### config.mk
export PLATFORM = ihp-sg13g2
export DESIGN_NAME = avalon_mem_rd_rsp_buffer_flat
export DESIGN_NICKNAME = d
export VERILOG_FILES = /design/src/rtl/avalon_mem_rd_rsp_buffer_if.sv /design/src/rtl/avalon_mem_rd_rsp_buffer.sv /design/src/flat_wrapper.sv
export SDC_FILE = /design/constraint.sdc
export NUM_CORES = 2
export LEC_CHECK = 0
export BUFFER_PORTS_ARGS = -buffer_cell sg13g2_buf_2
export CAP_MARGIN = 20
export CORE_UTILIZATION = 52
export CTS_CLUSTER_DIAMETER = 120
export CTS_CLUSTER_SIZE = 7
export DETAILED_ROUTE_END_ITERATION = 12
export GPL_ROUTABILITY_DRIVEN = 0
export PLACE_DENSITY = 0.74
export SYNTH_ARGS = -nofsm -noshare
export SYNTH_HDL_FRONTEND = slang
export SYNTH_SLANG_ARGS = --single-unit
### constraint.sdc
create_clock -name clk -period 1.6 [get_ports clk]
set_input_delay 0.16 -clock clk [delete_from_list [all_inputs] [get_ports clk]]
set_output_delay 0.16 -clock clk [all_outputs]
set_load 0.05 [all_outputs]
### src/rtl/avalon_mem_rd_rsp_buffer_if.sv
// avalon_mem_rd_rsp_buffer_if: AFU-side and memory-side Avalon-MM signals of the read-response buffer
interface avalon_mem_rd_rsp_buffer_if #(
  parameter int DATA_WIDTH = 32,
  parameter int ADDR_WIDTH = 10,
  parameter int BURST_CNT_WIDTH = 4
);
  logic [ADDR_WIDTH-1:0] s_address, m_address;
  logic s_read, s_write, s_waitrequest, m_read, m_write, m_waitrequest;
  logic [BURST_CNT_WIDTH-1:0] s_burstcount, m_burstcount;
  logic [DATA_WIDTH-1:0] s_writedata, m_writedata, s_rsp_data, m_readdata;
  logic [DATA_WIDTH/8-1:0] s_byteenable, m_byteenable;
  logic s_rsp_valid, s_rsp_ready, m_readdatavalid;
  modport slave (
    input s_address, s_read, s_write, s_burstcount, s_writedata, s_byteenable, s_rsp_ready,
          m_waitrequest, m_readdata, m_readdatavalid,
    output s_waitrequest, s_rsp_valid, s_rsp_data,
           m_address, m_read, m_write, m_burstcount, m_writedata, m_byteenable
  );
  modport master (
    output s_address, s_read, s_write, s_burstcount, s_writedata, s_byteenable, s_rsp_ready,
           m_waitrequest, m_readdata, m_readdatavalid,
    input s_waitrequest, s_rsp_valid, s_rsp_data,
          m_address, m_read, m_write, m_burstcount, m_writedata, m_byteenable
  );
endinterface

### src/rtl/avalon_mem_rd_rsp_buffer.sv
// avalon_mem_rd_rsp_buffer: read-response FIFO with whole-burst credit reservation ahead of Avalon-MM memory
module avalon_mem_rd_rsp_buffer #(
  parameter int DATA_WIDTH = 32,
  parameter int ADDR_WIDTH = 10,
  parameter int BURST_CNT_WIDTH = 4,
  parameter int RSP_BUF_DEPTH = 64
) (
  input logic clk,
  input logic reset_n,
  avalon_mem_rd_rsp_buffer_if.slave bus
);
  localparam int PW = $clog2(RSP_BUF_DEPTH);
  localparam int CW = PW + 1;
  logic [CW-1:0] reserved_q, reserved_d, wr_q, wr_d, rd_q, rd_d;
  logic [DATA_WIDTH-1:0] mem_q [RSP_BUF_DEPTH];
  logic credit_ok, issue, push, pop, valid;
  // reserved counts beats still in flight downstream plus beats parked in the FIFO
  assign credit_ok = (RSP_BUF_DEPTH - int'(reserved_q)) >= int'(bus.s_burstcount);
  assign valid = wr_q != rd_q;
  assign issue = bus.m_read & ~bus.m_waitrequest;
  assign push = bus.m_readdatavalid;
  assign pop = valid & bus.s_rsp_ready;
  assign bus.m_read = bus.s_read & credit_ok;
  assign bus.m_write = bus.s_write;
  assign bus.m_address = ADDR_WIDTH'(bus.s_address);
  assign bus.m_burstcount = BURST_CNT_WIDTH'(bus.s_burstcount);
  assign bus.m_writedata = DATA_WIDTH'(bus.s_writedata);
  assign bus.m_byteenable = (DATA_WIDTH/8)'(bus.s_byteenable);
  assign bus.s_waitrequest = bus.m_waitrequest | (bus.s_read & ~credit_ok);
  assign bus.s_rsp_valid = valid;
  assign bus.s_rsp_data = valid ? mem_q[rd_q[PW-1:0]] : '0;
  always_comb begin
    reserved_d = reserved_q + (issue ? CW'(bus.s_burstcount) : '0) - CW'(pop);
    wr_d = wr_q + CW'(push);
    rd_d = rd_q + CW'(pop);
  end
  always_ff @(posedge clk or negedge reset_n)
    if (!reset_n) begin
      reserved_q <= '0;
      wr_q <= '0;
      rd_q <= '0;
    end else begin
      reserved_q <= reserved_d;
      wr_q <= wr_d;
      rd_q <= rd_d;
    end
  always_ff @(posedge clk)
    if (push) mem_q[wr_q[PW-1:0]] <= bus.m_readdata;
  assert property (@(posedge clk) disable iff (!reset_n) bus.s_read |-> bus.s_burstcount != '0)
    else $error("read issued with zero burstcount");
  assert property (@(posedge clk) disable iff (!reset_n) !(bus.s_read && bus.s_write))
    else $error("read and write requested together");
  assert property (@(posedge clk) disable iff (!reset_n) push |-> reserved_q != wr_q - rd_q)
    else $error("readdatavalid with no read outstanding");
  assert property (@(posedge clk) disable iff (!reset_n) push |-> (wr_q - rd_q) != CW'(RSP_BUF_DEPTH))
    else $fatal(1, "response fifo overflow");
endmodule

### src/flat_wrapper.sv
// flat-port wrapper written by rule: the top's interface ports become plain ports
module avalon_mem_rd_rsp_buffer_flat 
#(
  parameter int DATA_WIDTH = 32,
  parameter int ADDR_WIDTH = 10,
  parameter int BURST_CNT_WIDTH = 4,
  parameter int RSP_BUF_DEPTH = 64
)
  (clk, reset_n, bus_s_address, bus_s_read, bus_s_write, bus_s_burstcount, bus_s_writedata, bus_s_byteenable, bus_s_rsp_ready, bus_m_waitrequest, bus_m_readdata, bus_m_readdatavalid, bus_s_waitrequest, bus_s_rsp_valid, bus_s_rsp_data, bus_m_address, bus_m_read, bus_m_write, bus_m_burstcount, bus_m_writedata, bus_m_byteenable);
  avalon_mem_rd_rsp_buffer_if #(.DATA_WIDTH(DATA_WIDTH), .ADDR_WIDTH(ADDR_WIDTH), .BURST_CNT_WIDTH(BURST_CNT_WIDTH)) bus_i ();
  input logic clk;
  input logic reset_n;
  input wire logic [$bits(bus_i.s_address)-1:0] bus_s_address;
  input wire logic [$bits(bus_i.s_read)-1:0] bus_s_read;
  input wire logic [$bits(bus_i.s_write)-1:0] bus_s_write;
  input wire logic [$bits(bus_i.s_burstcount)-1:0] bus_s_burstcount;
  input wire logic [$bits(bus_i.s_writedata)-1:0] bus_s_writedata;
  input wire logic [$bits(bus_i.s_byteenable)-1:0] bus_s_byteenable;
  input wire logic [$bits(bus_i.s_rsp_ready)-1:0] bus_s_rsp_ready;
  input wire logic [$bits(bus_i.m_waitrequest)-1:0] bus_m_waitrequest;
  input wire logic [$bits(bus_i.m_readdata)-1:0] bus_m_readdata;
  input wire logic [$bits(bus_i.m_readdatavalid)-1:0] bus_m_readdatavalid;
  output wire logic [$bits(bus_i.s_waitrequest)-1:0] bus_s_waitrequest;
  output wire logic [$bits(bus_i.s_rsp_valid)-1:0] bus_s_rsp_valid;
  output wire logic [$bits(bus_i.s_rsp_data)-1:0] bus_s_rsp_data;
  output wire logic [$bits(bus_i.m_address)-1:0] bus_m_address;
  output wire logic [$bits(bus_i.m_read)-1:0] bus_m_read;
  output wire logic [$bits(bus_i.m_write)-1:0] bus_m_write;
  output wire logic [$bits(bus_i.m_burstcount)-1:0] bus_m_burstcount;
  output wire logic [$bits(bus_i.m_writedata)-1:0] bus_m_writedata;
  output wire logic [$bits(bus_i.m_byteenable)-1:0] bus_m_byteenable;
  assign bus_i.s_address = bus_s_address;
  assign bus_i.s_read = bus_s_read;
  assign bus_i.s_write = bus_s_write;
  assign bus_i.s_burstcount = bus_s_burstcount;
  assign bus_i.s_writedata = bus_s_writedata;
  assign bus_i.s_byteenable = bus_s_byteenable;
  assign bus_i.s_rsp_ready = bus_s_rsp_ready;
  assign bus_i.m_waitrequest = bus_m_waitrequest;
  assign bus_i.m_readdata = bus_m_readdata;
  assign bus_i.m_readdatavalid = bus_m_readdatavalid;
  assign bus_s_waitrequest = bus_i.s_waitrequest;
  assign bus_s_rsp_valid = bus_i.s_rsp_valid;
  assign bus_s_rsp_data = bus_i.s_rsp_data;
  assign bus_m_address = bus_i.m_address;
  assign bus_m_read = bus_i.m_read;
  assign bus_m_write = bus_i.m_write;
  assign bus_m_burstcount = bus_i.m_burstcount;
  assign bus_m_writedata = bus_i.m_writedata;
  assign bus_m_byteenable = bus_i.m_byteenable;
  avalon_mem_rd_rsp_buffer #(.DATA_WIDTH(DATA_WIDTH), .ADDR_WIDTH(ADDR_WIDTH), .BURST_CNT_WIDTH(BURST_CNT_WIDTH), .RSP_BUF_DEPTH(RSP_BUF_DEPTH)) u_core (.clk(clk), .reset_n(reset_n), .bus(bus_i));
endmodule
Word-level counts from Yosys, hierarchy flattened
Memories as Yosys holds them, arrays and structs flattened.
Index checks and enable logic that the tools add are counted.
Word-level totals
  flip-flop bits (word level): 21
  RAM bits: 2048
  bits of input ports: 89
  word-level logic and storage cells: 22
  memories kept: 1
Memories
  u_core.mem_q: words 64, bits a word 32, read ports 1, clocked after memory_dff 0, write ports 1, line avalon_mem_rd_rsp_buffer.sv:15  | logic [DATA_WIDTH-1:0] mem_q [RSP_BUF_DEPTH];
Operators by class
  add/subtract/negate cells: 5
  magnitude comparators: 1
  eq/ne operators: 1
  multiplexer cells: 4
  bitwise logic cells: 7
Operators with widths (number)
  $ge A32 B5 Y1: 1
  $mux W32: 1
  $add A7 B1 Y7: 2
  $sub A7 B7 Y8 const A: 1
  $add A7 B7 Y7: 1
  $ne A7 B7 Y1: 1
  $sub A7 B1 Y7: 1
  $and A1 B1 Y1: 4
  $mux W4: 1
  $mux W1: 2
  $not A1 Y1: 2
  $or A1 B1 Y1: 1

Depth between registers and ports, before layout
  depth in word-level cells: 7
  gate-level depth with buffers: 15
  gate-level depth less buffers: 10

Worst setup path before layout
No wires, ideal clock.
  kind: register to output
  start: register u_core.rd_q[3]
  end: output bus_s_rsp_data[22]
  data arrival time: 1.751 ns
  slack: -0.311 ns
  cell stages (with the launch flop): 8
  path buffers: 5
  cell sequence: dfrbpq_1 > buf_2 > buf_4 > buf_4 > buf_2 > buf_2 > mux4_1 > a221oi_1
Between the ends
  longest elaborated chain between the ends: 2
RTL lines
  start: declaration: line avalon_mem_rd_rsp_buffer.sv:14  | logic [CW-1:0] reserved_q, reserved_d, wr_q, wr_d, rd_q, rd_d;
  start signal: assignment: line avalon_mem_rd_rsp_buffer.sv:45  | rd_q <= rd_d;
  $mem_v2 Z64 W32 or $ne A7 B7 Y1 (tied branches)
  $mux W32 (*): line avalon_mem_rd_rsp_buffer.sv:31  | assign bus.s_rsp_data = valid ? mem_q[rd_q[PW-1:0]] : '0;
  end: declaration: line flat_wrapper.sv:25  | output wire logic [$bits(bus_i.s_rsp_data)-1:0] bus_s_rsp_data;
Mark *: on every way between the ends. The rest lies on a longest branch, timed or not.

Worst setup path in the final report
  start: register u_core.rd_q[2]
  end: output bus_s_rsp_data[19]
Same word-level chain as after synthesis.

==> qor.yml <==
cp_max_fo: 6
num_rows: 152
remaining_drc_errors: 0
grt_max_degree: 17
synthTopCellsByArea: "dfrbpq_1, mux2_1, mux4_1"
end_kind: "output port"
cts_root_buf: "buf_16"
die_x_um: 613
fin_cells: 8947
die-area_sq_um: 375000
wl_mm: 370
routed_via_density: 6.27
setup_tns_ns: -22.20
synth_top_cell_by_area: "dfrbpq_1"
drv_slew: 0
finalClockSkew_ns: 0.00982
syn_to_final_growth_pct: 27.8
outcome: "finished with violations"
synth_top_area_frac: 0.584
drive_gt1_frac: 0.148
synth-warning-count: 1
timing.slew.headroom: 0.820
post-route-period-util: 1.42
start_util: 0.523
die_h_um: 613
switching_share: 0.207
final_core_util: 0.669
crit_type: "flop to output port"
tightest_slew_ns: 0.451
portBuffers: 80
final_common_cell: "mux2_1"
clockPowerShare: 0.254
firstDrtPassIters: 5
p_comb_frac: 0.277
cts_buffers: 378
path_clk_slew_ns: 0.03
grt_pass1_wl_mm: 530
cts_tree: "built"
yosysUniqueCellTypes: 38
power_mw: 211
arrival_ns: 2.11
maxCapViolations: 0
violations: "fanout limit, setup timing"
seq_area_sq_um: 101000
drt_iter0_drc: 2776
nets: 9008
hpwl_mm: 272
power.switching_mw: 43.6
track_usage: 0.123
dp_cells: 8436
antenna_left: 0
cts_buffer_depth: 4
vias: 56100
grt_pass1_vias: 61200
ys_seq_elements: 2069
synthesis.area_sq_um: 174000
fillers: 13300
irDropWorstVdd_uv: 21400
power_frac_seq: 0.469
power.internal_mw: 167
core-area_sq_um: 331000
hold_depth: 3
cellLeakagePower_nw: 8910
worstPathRequired_ns: 1.44
multi_input_area_sq_um: 65700
setup_slack_ns: -0.670
ys_seq_area_frac: 0.584
clock_sinks: 2069
powerDensity_nw_per_um2: 951
worstSetupStartpointType: "flop"
pin_count: 175
h-tree-depth: 6
gr-total-overflow: 0
setup_viol: 44
fin_crit_ns: 2.27
synth_cells: 5884
grt_setup_unrepaired: "yes"
fin_hold_ws_ns: 0.120
final_cell_mix: "mux2_1, dfrbpq_1, tiehi"
wl_per_cell_um: 41.3
avgSynthCellArea_sq_um: 29.5
drv_fanout: 1
antenna_found_initial: 3
hold_violations: 0
clock_latency_ns: 0.46
taps: 0
fmax_mhz: 441
holdCritPathClass: "input pin to flop"
reg2reg_depth: 15
area by class of cell:
class,count,area share
tie,2048,0.0670
inverter,8,0.000254
antenna,1,0.0000245
sequential,2069,0.457
clock buffer,404,0.0821
timing repair buffer,1389,0.0973
multi-input combinational,3025,0.296
clock inverter,3,0.000131
per-stage QoR:
stage | worst slack (ns) | area, sq um
after global placement | -0.448 | 200000
final | -0.670 | 222000
after detailed placement | -1.16 | 200000
after CTS | -0.816 | 221000
after global routing | -0.898 | 222000
after floorplan | -0.0674 | 189000
flip-flops by register name, indices dropped and copies added, names as in the netlist:
register           cells
u_core.rd_q            7
u_core.reserved_q      7
u_core.wr_q            7
u_core.mem_q        2048
final timing paths:
check	start	to	slack, ns
min reg2reg	u_core.mem_q[50][9]$_DFFE_PP_	u_core.mem_q[50][9]$_DFFE_PP_	0.31
max reg2reg	u_core.rd_q[2]$_DFF_PN0_	u_core.reserved_q[6]$_DFF_PN0_	-0.40
max in group asynchronous	reset_n	u_core.reserved_q[6]$_DFF_PN0_	0.97
min in group asynchronous	reset_n	u_core.wr_q[2]$_DFF_PN0_	0.34
max	u_core.rd_q[2]$_DFF_PN0_	bus_s_rsp_data[19]	-0.67
min	bus_m_readdata[0]	u_core.mem_q[17][0]$_DFFE_PP_	0.12
power groups by stage:
stage	clock network [mW]	registers, mW	logic (mW)
2_1_floorplan	0	96.7	40.8
3_3_place_gp	0	98.8	53.2
3_5_place_dp	0	99.3	53.7
4_1_cts	53.4	98.8	57.4
5_1_grt	55.4	99.9	61.1
6_report	53.5	98.9	58.5
per-layer routing:
layer,wire [um],up-vias,part of all wire,GRT usage
Metal1,-,28200,-,-
Metal2,195000,27100,0.53,0.292
Metal3,167000,818,0.45,0.205
Metal4,6750,14,0.018,0.00309
Metal5,152,-,0.00041,0
kinds of logic (layout without fill, tap and decap cells):
| family | Yosys count | after routing | share of synthesized area |
|---|---|---|---|
| multiplexers | 2722 | 2722 | 0.360 |
| XOR/XNOR | 29 | 29 | 0.00243 |
| AND/OR/NAND/NOR | 211 | 211 | 0.0105 |
| AO/OA/AOI/OAI | 63 | 63 | 0.00388 |
| other | 1 | 2049 | 0.0000418 |
| flip-flops | 2069 | 2069 | 0.584 |
| buffers and inverters | 789 | 1804 | 0.0389 |
cell usage after synthesis (all sizes together):
cell	instances
a21o	8
a21oi	21
a221oi	11
a22oi	4
and2	30
and3	4
buf	781
dfrbpq	2069
inv	8
mux2	2065
mux4	657
nand2	26
nand2b	6
nand3	16
nand3b	3
nand4	3
nor2	76
nor2b	25
nor3	9
nor4	3
o21ai	19
or2	9
or3	1
tiehi	1
xnor2	18
xor2	11
what timing repair did:
action / CTS / global route
gates resized for setup: 219 / 120
hold endpoints to repair: 306 / 0
endpoints found under the setup margin: 132 / 1021
pin swaps: 37 / 29
hold buffers: 36 / 0
setup buffers: 35 / 35
critical path: stages (launching register included):
cell and delay, ns:
dfrbpq_2 0.26, buf_16 0.12, buf_16 0.08, buf_1 0.09
buf_8 0.08, buf_2 0.08, mux4_1 0.24, mux4_1 0.27
mux4_1 0.24, and2_1 0.10, buf_8 0.09
(Power assumes the default switching activity.)
